<file path="src/rtl/serial_subtractor_if.sv">
// Operand and result handshake bundle for serial_subtractor.
// The master side drives operands and out_ready; the slave side is the subtractor.
interface serial_subtractor_if #(
    parameter int C_WIDTH = 32
);
    logic               in_valid;
    logic               in_ready;
    logic [C_WIDTH-1:0] a;
    logic [C_WIDTH-1:0] b;
    logic               out_valid;
    logic               out_ready;
    logic [C_WIDTH-1:0] diff;
    logic               borrow;
    logic               ovf;

    modport master (
        output in_valid, a, b, out_ready,
        input  in_ready, out_valid, diff, borrow, ovf
    );

    modport slave (
        input  in_valid, a, b, out_ready,
        output in_ready, out_valid, diff, borrow, ovf
    );
endinterface

</file>
<file path="src/rtl/serial_subtractor.sv">
// Digit-serial subtractor: a - b computed as a + ~b + 1, one C_DIGIT-bit digit per
// clock, least-significant digit first, with the carry held in a register between digits.
module serial_subtractor #(
    parameter int C_WIDTH = 32,
    parameter int C_DIGIT = 4
) (
    input logic                clk,
    input logic                rst_n,
    serial_subtractor_if.slave bus
);
    localparam int N = C_WIDTH / C_DIGIT;
    localparam int CNT_W = (N > 1) ? $clog2(N) : 1;
    localparam logic [CNT_W-1:0] LAST = CNT_W'(N - 1);

    typedef enum logic [1:0] {IDLE, RUN, DONE} state_t;

    state_t             state_q, state_d;
    logic [C_WIDTH-1:0] a_q, b_q, diff_q;
    logic               a_msb_q, b_msb_q;
    logic               carry_q, borrow_q, ovf_q;
    logic [CNT_W-1:0]   cnt_q;
    logic [C_DIGIT:0]   dsum;
    logic               last;

    // Single digit-wide adder; the top bit is the carry-out into the next digit.
    function automatic logic [C_DIGIT:0] digit_add(
        input logic [C_DIGIT-1:0] x,
        input logic [C_DIGIT-1:0] y_n,
        input logic               cin
    );
        digit_add = {1'b0, x} + {1'b0, y_n} + {{C_DIGIT{1'b0}}, cin};
    endfunction

    assign dsum = digit_add(a_q[C_DIGIT-1:0], ~b_q[C_DIGIT-1:0], carry_q);
    assign last = (cnt_q == LAST);

    always_comb begin
        state_d = state_q;
        unique case (state_q)
            IDLE:    if (bus.in_valid)  state_d = RUN;
            RUN:     if (last)          state_d = DONE;
            DONE:    if (bus.out_ready) state_d = IDLE;
            default:                    state_d = IDLE;
        endcase
    end

    always_ff @(posedge clk) begin
        if (!rst_n) begin
            state_q  <= IDLE;
            a_q      <= '0;
            b_q      <= '0;
            a_msb_q  <= 1'b0;
            b_msb_q  <= 1'b0;
            cnt_q    <= '0;
            carry_q  <= 1'b1;
            diff_q   <= '0;
            borrow_q <= 1'b0;
            ovf_q    <= 1'b0;
        end else begin
            state_q <= state_d;
            case (state_q)
                IDLE: begin
                    if (bus.in_valid) begin
                        a_q     <= bus.a;
                        b_q     <= bus.b;
                        a_msb_q <= bus.a[C_WIDTH-1];
                        b_msb_q <= bus.b[C_WIDTH-1];
                        cnt_q   <= '0;
                        carry_q <= 1'b1;
                    end
                end
                RUN: begin
                    // Operands shift down so the active digit always sits at bit 0.
                    diff_q[int'(cnt_q)*C_DIGIT +: C_DIGIT] <= dsum[C_DIGIT-1:0];
                    a_q     <= a_q >> C_DIGIT;
                    b_q     <= b_q >> C_DIGIT;
                    carry_q <= dsum[C_DIGIT];
                    cnt_q   <= cnt_q + 1'b1;
                    if (last) begin
                        borrow_q <= ~dsum[C_DIGIT];
                        ovf_q    <= (a_msb_q != b_msb_q) && (dsum[C_DIGIT-1] != a_msb_q);
                    end
                end
                default: ;
            endcase
        end
    end

    assign bus.in_ready  = (state_q == IDLE);
    assign bus.out_valid = (state_q == DONE);
    assign bus.diff      = diff_q;
    assign bus.borrow    = borrow_q;
    assign bus.ovf       = ovf_q;
endmodule

</file>
<file path="src/flat_wrapper.sv">
// flat-port wrapper written by rule: the top's interface ports become plain ports
module serial_subtractor_flat 
#(
    parameter int C_WIDTH = 32,
    parameter int C_DIGIT = 4
)
  (clk, rst_n, bus_in_valid, bus_a, bus_b, bus_out_ready, bus_in_ready, bus_out_valid, bus_diff, bus_borrow, bus_ovf);
  serial_subtractor_if #(.C_WIDTH(C_WIDTH)) bus_i ();
  input logic clk;
  input logic rst_n;
  input wire logic [$bits(bus_i.in_valid)-1:0] bus_in_valid;
  input wire logic [$bits(bus_i.a)-1:0] bus_a;
  input wire logic [$bits(bus_i.b)-1:0] bus_b;
  input wire logic [$bits(bus_i.out_ready)-1:0] bus_out_ready;
  output wire logic [$bits(bus_i.in_ready)-1:0] bus_in_ready;
  output wire logic [$bits(bus_i.out_valid)-1:0] bus_out_valid;
  output wire logic [$bits(bus_i.diff)-1:0] bus_diff;
  output wire logic [$bits(bus_i.borrow)-1:0] bus_borrow;
  output wire logic [$bits(bus_i.ovf)-1:0] bus_ovf;
  assign bus_i.in_valid = bus_in_valid;
  assign bus_i.a = bus_a;
  assign bus_i.b = bus_b;
  assign bus_i.out_ready = bus_out_ready;
  assign bus_in_ready = bus_i.in_ready;
  assign bus_out_valid = bus_i.out_valid;
  assign bus_diff = bus_i.diff;
  assign bus_borrow = bus_i.borrow;
  assign bus_ovf = bus_i.ovf;
  serial_subtractor #(.C_WIDTH(C_WIDTH), .C_DIGIT(C_DIGIT)) u_core (.clk(clk), .rst_n(rst_n), .bus(bus_i));
endmodule
</file>
<file path="config.mk">
export PLATFORM = ihp-sg13g2
export DESIGN_NAME = serial_subtractor_flat
export DESIGN_NICKNAME = d
export VERILOG_FILES = /design/src/rtl/serial_subtractor_if.sv /design/src/rtl/serial_subtractor.sv /design/src/flat_wrapper.sv
export SDC_FILE = /design/constraint.sdc
export NUM_CORES = 1
export LEC_CHECK = 0
export ABC_AREA = 1
export ABC_CLOCK_PERIOD_IN_PS = 1600
export CAP_MARGIN = 0
export CORE_MARGIN = 22
export CORE_UTILIZATION = 30
export DETAILED_ROUTE_END_ITERATION = 8
export DONT_BUFFER_PORTS = 1
export PLACE_DENSITY = 0.44
export SETUP_SLACK_MARGIN = 0.1
export SYNTH_ARGS = -nofsm -noshare
export SYNTH_HDL_FRONTEND = slang
export SYNTH_SLANG_ARGS = --single-unit
</file>
<file path="constraint.sdc">
create_clock -name clk -period 1.6 [get_ports clk]
set_input_delay 0.32 -clock clk [delete_from_list [all_inputs] [get_ports clk]]
set_output_delay 0.32 -clock clk [all_outputs]
set_load 0.02 [all_outputs]
</file>
==> results.py, run 1 <==
metrics = {
    "sta": {
        "setup_violations": 0,
        "rsz0062_at_grt": "no",
        "max_freq_mhz": 810.4,
        "fin_skew_ns": 0.002279,
        "period_share_pct": 77.13,
        "final.setup.tns_ns": 0,
        "drv_fanout": 1,
        "hold_viol_final": 0,
        "max_slew_margin_pct": 85.47,
        "tightest_slew_ns": 0.3644,
        "final-max-slew-violation-count": 0,
        "fin_crit_ns": 1.234,
        "layout_setup_ws_ns": 0.3660,
    },
    "drt": {
        "dr.pass1.iters": 4,
        "wirelength_mm": 18.65,
        "vias_per_cell": 5.691,
        "vias": 3864,
        "wl_metal4_um": 244,
        "dr_wl_metal3_mm": 8.776,
        "drcViolationCount": 0,
        "detail_route.iter0.violations": 142,
        "metal2_length_mm": 9.625,
        "post_drt_wl_per_cell_um": 27.46,
        "postRouteAntennaNets": 0,
    },
    "clock_tree": {
        "cts_sinks": 106,
        "ctsLongestPathBuffers": 2,
        "clk_pin_slew_ns": 0.03,
        "clockRootBuffer": "buf_8",
        "cts_resized": 0,
        "postCtsSetupRepairBufs": 0,
        "cts_made_buffers": 17,
        "cts_htree_levels": 4,
        "tritoncts": "done",
        "insertion_delay_ns": 0.30,
        "holdBufCountCts": 0,
    },
    "setup_path": {
        "r2r_slack_ns": 0.37,
        "criticalPathCategory": "reg2reg",
        "crit_required_ns": 1.78,
        "cpLargestDelayFamily": "buffers and inverters",
        "rr_startpoint": "u_core.state_q[0]",
        "max_stage_delay_ns": 0.24,
        "critPathMaxFanout": 8,
        "start_kind": "flip-flop",
        "r2r_end": "u_core.a_q[26]",
        "slowest_stage": "nor2_2",
        "setup.worst_path.end_class": "flip-flop",
        "cp_num_buf_inv": 4,
        "cp_cell_sequence": "inv_2 -> nor2_2 -> buf_8 -> buf_8 -> buf_1 -> nor2b_1 -> a21oi_1 -> a21oi_1",
        "reg2reg_depth": 8,
        "cp.arrival_ns": 1.41,
        "cp.depth": 8,
    },
    "power_and_ir_drop": {
        "leakage_nw": 1263,
        "power_density_mw_per_mm2": 617.0,
        "irDropWorstVdd_uv": 8624,
    },
    "global_route": {
        "antenna_found_initial": 0,
        "grt.total_usage_pct": 5.312,
        "overflow": 0,
        "grt_max_degree": 89,
        "grt_pass1_vias": 4021,
        "grt_pass1_wl_mm": 28.14,
    },
    "yosys": {
        "synthesis.instances": 543,
        "yosysWarningCount": 1,
        "synth_cell_types": 25,
        "seq_area_frac_synth_pct": 56.66,
        "synth_area_mm2": 0.009165,
        "synth-seq-cells": 106,
        "syn_area_per_cell_um2": 16.88,
    },
    "floorplanning": {
        "die_width_um": 218.8,
        "fp.coreArea_mm2": 0.03030,
        "initial_utilization_pct": 30.25,
        "taps": 0,
        "dieHeight_um": 218.8,
        "dieArea_mm2": 0.04786,
        "num_io_pins": 104,
        "row_count": 46,
    },
    "hold_path": {
        "hold_path.class": "in2reg",
        "min_path_cells": 1,
        "worst_hold_path.endpoint": "u_core.carry_q",
        "hp-start": "rst_n",
    },
    "final_layout": {
        "nFillCells": 1988,
        "fin_nets": 743,
        "synthToLayoutAreaGrowth_pct": 17.28,
        "utilization_pct": 35.48,
        "drive_above_1_share_pct": 6.627,
        "num_antenna_cells": 0,
    },
    "place": {
        "io_buffers": 0,
        "pre_cts_ws_ns": 0.3052,
        "place_congestion": 0.5316,
        "post-dp-hpwl_mm": 14.32,
    },
    "run_status": {
        "status": "finished with violations",
        "violations": "fanout limit",
    },
    "run": {
        "max-cap-violations": 0,
    },
}
[metal layers]
layer	part of all wire (%)	GRT usage, %
Metal3	47	9.159
Metal4	1.3	0
Metal2	52	12.42
Metal5	0	0
[registers in the layout, summed over array words and instances (netlist names), 2 cells and up]
signal	count
u_core.cnt_q	3
u_core.state_q	2
u_core.bus.diff	32
u_core.a_q	32
u_core.b_q	32
[worst register-to-register path: cells and delay by family, from the launching register on]
kind,cells,stage delay (ns)
DFF,1,0.20
buffers and inverters,4,0.43
AOI/OAI and AO/OA,2,0.16
and+or+nand+nor,2,0.31
[how the worst max path moves through the flow]
| stage | from | endpoint | slack [ns] |
|---|---|---|---|
| after floorplan | bus_in_valid | u_core.a_q[26] | 0.61 |
| after CTS | u_core.state_q[0] | u_core.a_q[26] | 0.29 |
| after global placement | bus_in_valid | u_core.a_q[8] | 0.34 |
| final | u_core.state_q[0] | u_core.a_q[26] | 0.37 |
| after global routing | u_core.state_q[0] | u_core.b_q[10] | 0.24 |
| after detailed placement | u_core.state_q[0] | u_core.a_q[26] | 0.31 |
[through the flow]
stage | cells | hold WS [ns] | area (um^2) | power [mW]
after floorplan | 648 | 0.2797 | 9927 | 4.247
after global placement | 656 | 0.2932 | 9967 | 4.378
after detailed placement | 656 | 0.2995 | 9967 | 4.388
after CTS | 679 | 0.1261 | 10750 | 6.713
after global routing | 679 | 0.1215 | 10750 | 6.882
final | 679 | 0.1096 | 10750 | 6.632
[where the power goes]
group	internal [mW]	switching [mW]
sequential	3.78	0.0746
combinational	0.168	0.331
clock	1.51	0.773
[logic make-up (layout without fill, tap and decap cells)]
| logic type | count (synthesis) | count (layout) | synth area share (%) |
|---|---|---|---|
| DFF | 106 | 106 | 56.66 |
| other | 1 | 106 | 0.07919 |
| xor gates and xnor gates | 6 | 6 | 0.9503 |
| and+or+nand+nor | 124 | 124 | 12.41 |
| buffers and inverters | 59 | 90 | 5.326 |
| AOI/OAI and AO/OA | 247 | 247 | 24.57 |
[synthesized netlist by cell type, drive strengths merged]
library cell / n / share of area (%)
xnor2: 4 / 0.63
buf: 39 / 3.8
nor2b: 61 / 6.0
nand2: 32 / 2.8
xor2: 2 / 0.32
nor4: 2 / 0.48
dfrbpq: 106 / 57
inv: 20 / 1.5
nand3: 5 / 0.49
tiehi: 1 / 0.079
nor2: 17 / 1.7
nor3: 3 / 0.53
nand2b: 3 / 0.30
and3: 1 / 0.14
o21ai: 92 / 9.1
a21oi: 149 / 15
a22oi: 6 / 0.71
[layout make-up]
cell class	instances	area, um^2	area share (%)
Inverter	20	136.1	1.266
Clock inverter	6	32.66	0.3038
Clock buffer	17	749.3	6.972
Tie cell	106	769.3	7.157
Sequential cell	106	5193	48.31
Multi-Input combinational cell	377	3476	32.34
Timing Repair Buffer	47	391.9	3.646
[placed cells by master (no fill, tap or decap), types with 4 or more instances in the layout]
cell type  count
o21ai_1       92
nor2_2         8
buf_16        16
nor2_1         9
nand3_1        5
inv_1         21
nand2_1       26
nor2b_1       61
a21oi_1      149
xnor2_1        4
nand2_2        6
tiehi        106
dfrbpq_1     106
a22oi_1        6
buf_1         43
buf_8          4
No activity file was read; power rests on OpenSTA's default activity.
==> run 2: changes to the inputs <==
ABC_CLOCK_PERIOD_IN_PS = 1200   (was 1600)
clock period = 1.2 ns   (was 1.6 ns; I/O delays follow)
==> run 2 against run 1 <==
Compared with the run above: the flow still finishes with violations (fanout limit); combinational power rose by 55%; core utilization rose by 1.5 points; clock-buffer cell count did not move; register-to-register slack got worse by 0.21 ns; via count rose by 3.1%; cell area rose by 4.3%; sequential cell count did not move; routed wire length rose by 3.5%; first-iteration DRC count rose by 15%; clock skew barely moved; sequential power rose by 34%; total power rose by 35%.
==> results.py, run 2 (synthesis results as in run 1) <==
metrics = {
    "power_and_ir_drop": {
        "power_density_mw_per_mm2": 800.6,
        "leakage_nw": 1244,
        "irDropWorstVdd_uv": 6977,
        "fin_total_pwr_mw": 8.975,
    },
    "floorplanning": {
        "dieArea_mm2": 0.04786,
        "initial_utilization_pct": 30.25,
        "dieHeight_um": 218.8,
        "taps": 0,
        "num_io_pins": 104,
        "row_count": 46,
        "fp.coreArea_mm2": 0.03030,
        "die_width_um": 218.8,
    },
    "drt": {
        "dr.pass1.iters": 5,
        "wirelength_mm": 19.30,
        "post_drt_wl_per_cell_um": 27.53,
        "vias": 3983,
        "drcViolationCount": 0,
        "postRouteAntennaNets": 0,
        "detail_route.iter0.violations": 163,
        "vias_per_cell": 5.682,
    },
    "clock_tree": {
        "cts_made_buffers": 17,
        "clk_pin_slew_ns": 0.03,
        "tritoncts": "done",
        "insertion_delay_ns": 0.30,
        "cts_htree_levels": 4,
        "clockRootBuffer": "buf_8",
        "ctsLongestPathBuffers": 2,
        "cts_sinks": 106,
    },
    "final_layout": {
        "synthToLayoutAreaGrowth_pct": 22.31,
        "fin_nets": 765,
        "drive_above_1_share_pct": 13.12,
        "final_common_cell": "a21oi_1",
        "final_area_mm2": 0.01121,
        "num_antenna_cells": 0,
        "utilization_pct": 37.00,
        "layout_common_cells": "142 x a21oi_1, 106 x tiehi, 99 x dfrbpq_1",
    },
    "setup_path": {
        "criticalPathCategory": "reg2reg",
        "setup.worst_path.end_class": "flip-flop",
        "cp.arrival_ns": 1.22,
        "slowest_stage": "dfrbpq_2",
        "critPathMaxFanout": 7,
        "cp_cell_sequence": "inv_4 -> nor2_2 -> buf_8 -> nand2_2 -> nor2_2 -> inv_2 -> nor2_2 -> buf_2 -> a21oi_2",
        "max_stage_delay_ns": 0.21,
        "start_kind": "flip-flop",
        "worst_path_most_repeated_cell": "nor2_2",
        "crit_required_ns": 1.38,
    },
    "sta": {
        "max_freq_mhz": 961.3,
        "drv_fanout": 1,
        "max_slew_margin_pct": 88.54,
        "whs_ns": 0.03724,
        "rsz0062_at_grt": "yes",
        "setup_violations": 0,
        "fin_skew_ns": 0.002328,
        "tightest_slew_ns": 0.2874,
        "final-max-slew-violation-count": 0,
        "final.setup.tns_ns": 0,
        "period_share_pct": 86.69,
        "fin_crit_ns": 1.040,
        "hold_viol_final": 0,
    },
    "hold_path": {
        "hold_path.class": "in2reg",
    },
    "run_status": {
        "status": "finished with violations",
        "violations": "fanout limit",
    },
    "global_route": {
        "grt.total_usage_pct": 5.548,
        "grt_max_degree": 89,
        "grt_pass1_wl_mm": 29.35,
        "grt_pass1_vias": 4297,
        "overflow": 0,
        "antenna_found_initial": 0,
    },
    "place": {
        "post_dp_cell_area_mm2": 0.01016,
        "place_congestion": 0.5373,
        "post-dp-hpwl_mm": 14.77,
        "io_buffers": 0,
    },
    "run": {
        "max-cap-violations": 0,
    },
}
run 2: cell types whose count changed in the layout (fill, tap and decap cells not counted), sizes merged:
cell  delta
buf     +22
run 2: path summary, 6_finish.rpt:
kind | slack (ns) | end | cells after the start | startpoint
worst max-delay path | 0.16 | u_core.bus.diff[6] | 9 | u_core.state_q[0]
worst min-delay path | 0.04 | u_core.carry_q | 1 | rst_n
worst max register to register | 0.16 | u_core.bus.diff[6] | 9 | u_core.state_q[0]
worst min register to register | 0.32 | u_core.b_q[30] | 2 | u_core.b_q[30]
run 2: what timing repair did:
item / 4_1_cts / 5_1_grt
hold buffers: 0 / 0
setup endpoints to repair: 56 / 78
gates resized for setup: 3 / 29
setup buffers: 2 / 10
pin swaps: 1 / 9
run 2: critical path: cells and delay by family (launching register included):
kind	cells	cell delay [ns]
and+or+nand+nor	4	0.35
buffers and inverters	4	0.31
DFF	1	0.21
AOI/OAI and AO/OA	1	0.06
run 2: cell type report:
class                           instances  area, um^2
Clock buffer                           17       749.3
Clock inverter                          6       32.66
Fill cell                            1975       19090
Inverter                               20       156.0
Multi-Input combinational cell        377        3525
Sequential cell                       106        5206
Tie cell                              106       769.3
Timing Repair Buffer                   69       771.1
run 2: metrics by stage:
| stage | std cells | setup slack, ns |
|---|---|---|
| finish | 701 | 0.1597 |
| global route | 701 | 0.07104 |
| CTS | 691 | 0.1008 |
| detailed placement | 666 | 0.03144 |
| global placement | 666 | 0.07598 |
| floorplan | 648 | 0.2750 |
run 2: metal layers:
layer / wire length [um] / track usage (%)
Metal5: 1 / 0
Metal4: 357 / 0.2044
Metal3: 8957 / 9.539
Metal2: 9982 / 12.80
run 2: where the power goes:
group          internal, mW  switching (mW)
Sequential             5.04           0.100
Combinational         0.300           0.477
Clock                  2.01            1.05
Total                  7.35            1.62
==> run 3: changes to the inputs <==
CAP_MARGIN = not set   (was 0)
CTS_BUF_LIST = sg13g2_buf_4 sg13g2_buf_8   (was not set)
==> run 3 against run 2 <==
Compared with the run above: register-to-register slack hardly changed; critical path depth stayed put; routed wire length is 0.34% higher; core utilization is 1.1 points lower; the flow still finishes with violations (fanout limit); clock power is 37% lower; critical path type unchanged; via count is 1.3% higher; total power is 12% lower.
==> results.py, run 3 (synthesis results as in run 1) <==
metrics = {
    "sta": {
        "hold_viol_final": 0,
        "fin_skew_ns": 0.003762,
        "tightest_slew_ns": 0.3096,
        "drv_fanout": 1,
        "rsz0062_at_grt": "yes",
        "period_share_pct": 87.45,
        "layout_setup_ws_ns": 0.1506,
        "max_slew_margin_pct": 87.65,
        "whs_ns": 0.09715,
        "final-max-slew-violation-count": 0,
        "setup_violations": 0,
        "max_freq_mhz": 953.0,
        "fin_crit_ns": 1.049,
        "final.setup.tns_ns": 0,
    },
    "clock_tree": {
        "cts_sinks": 106,
        "cts_htree_levels": 4,
        "cts_made_buffers": 17,
        "clockRootBuffer": "buf_8",
        "insertion_delay_ns": 0.24,
        "clk_pin_slew_ns": 0.04,
        "ctsLongestPathBuffers": 2,
        "holdBufCountCts": 0,
        "tritoncts": "done",
    },
    "floorplanning": {
        "dieHeight_um": 218.8,
        "num_io_pins": 104,
        "fp.coreArea_mm2": 0.03030,
        "dieArea_mm2": 0.04786,
        "row_count": 46,
        "initial_utilization_pct": 30.25,
        "taps": 0,
        "die_width_um": 218.8,
    },
    "hold_path": {
        "hold_path.class": "in2reg",
        "min_path_cells": 1,
        "worst_hold_path.endpoint": "u_core.carry_q",
        "hp-start": "rst_n",
    },
    "drt": {
        "wirelength_mm": 19.36,
        "postRouteAntennaNets": 0,
        "detail_route.iter0.violations": 151,
        "drcViolationCount": 0,
        "vias_per_cell": 5.766,
        "dr.pass1.iters": 4,
        "vias": 4036,
        "post_drt_wl_per_cell_um": 27.66,
    },
    "setup_path": {
        "rr_startpoint": "u_core.state_q[0]",
        "cpLargestDelayFamily": "simple AND/OR/NAND/NOR gates",
        "critPathMaxFanout": 7,
        "setup.worst_path.end_class": "flip-flop",
        "start_kind": "flip-flop",
        "cp_num_buf_inv": 4,
        "max_stage_delay_ns": 0.20,
        "cp_cell_sequence": "inv_2 -> nor2_2 -> buf_8 -> nand2_2 -> nor2_2 -> inv_2 -> nor2_2 -> buf_1 -> a21oi_1",
        "cp.arrival_ns": 1.17,
        "r2r_slack_ns": 0.15,
        "reg2reg_depth": 9,
        "slowest_stage": "dfrbpq_2",
        "criticalPathCategory": "reg2reg",
        "r2r_end": "u_core.bus.diff[6]",
        "crit_required_ns": 1.32,
        "worst_path_most_repeated_cell": "nor2_2",
    },
    "final_layout": {
        "final_common_cell": "a21oi_1",
        "drive_above_1_share_pct": 13.00,
        "fin_nets": 764,
        "num_antenna_cells": 0,
        "layout_common_cells": "140 x a21oi_1, 106 x tiehi, 100 x dfrbpq_1",
        "final_cells": 700,
        "synthToLayoutAreaGrowth_pct": 18.57,
        "final_area_mm2": 0.01087,
        "utilization_pct": 35.87,
    },
    "power_and_ir_drop": {
        "power_density_mw_per_mm2": 723.1,
        "leakage_nw": 1255,
        "fin_total_pwr_mw": 7.858,
        "irDropWorstVdd_uv": 5423,
    },
    "global_route": {
        "grt.total_usage_pct": 5.558,
        "antenna_found_initial": 0,
        "overflow": 0,
        "grt_pass1_vias": 4290,
        "grt_pass1_wl_mm": 29.35,
        "grt_max_degree": 89,
    },
    "place": {
        "post_dp_cell_area_mm2": 0.01016,
        "io_buffers": 0,
        "dp.cells": 666,
        "pre_cts_ws_ns": 0.03144,
        "post-dp-hpwl_mm": 14.77,
        "place_congestion": 0.5373,
    },
    "run_status": {
        "violations": "fanout limit",
        "status": "finished with violations",
    },
    "run": {
        "max-cap-violations": 0,
    },
}
==> run 3: cell types whose count changed in the layout (fill, tap and decap cells not counted), moves of 2 or more <==
| cell | previous run | this run |
|---|---|---|
| a21oi_1 | 142 | 140 |
| buf_8 | 15 | 32 |
| a21oi_2 | 7 | 9 |
| buf_16 | 16 | 0 |
==> run 3: worst max path at each step <==
stage                      startpoint             endpoint  slack (ns)  cells after the start
floorplan               u_core.b_q[0]  u_core.bus.diff[31]        0.27                     11
global placement         bus_in_valid        u_core.a_q[9]        0.08                      6
detailed placement  u_core.state_q[0]        u_core.b_q[0]        0.03                      7
CTS                 u_core.state_q[0]  u_core.bus.diff[16]        0.11                      7
global route            u_core.b_q[0]  u_core.bus.diff[31]        0.07                     11
finish              u_core.state_q[0]   u_core.bus.diff[6]        0.15                      9
==> run 3: report_power, final <==
part | total (mW) | switching (mW) | internal [mW]
Combinational | 0.784 | 0.480 | 0.304
Clock | 1.94 | 0.889 | 1.05
Sequential | 5.13 | 0.100 | 5.03
Total | 7.86 | 1.47 | 6.39
==> run 3: layer usage <==
layer	track usage (%)	vias to the layer above	wire length, um
Metal1	-	2169	-
Metal5	0	-	1
Metal4	0.1858	2	384
Metal3	9.417	57	8958
Metal2	13.02	1808	10020
==> run 3: repair_timing <==
action                                  4_1_cts  5_1_grt
setup buffers                                 2        9
resized for setup                             2       30
pin swaps                                     1        8
endpoints found under the hold margin         0        0
endpoints found under the setup margin       62       73
==> run 3: final cells by class <==
cell class                      count  area, um^2
Sequential cell                   106        5204
Clock buffer                       17       401.0
Tie cell                          106       769.3
Fill cell                        2005       19430
Multi-Input combinational cell    377        3529
Timing Repair Buffer               68       778.4
Inverter                           20       152.4
Clock inverter                      6       32.66
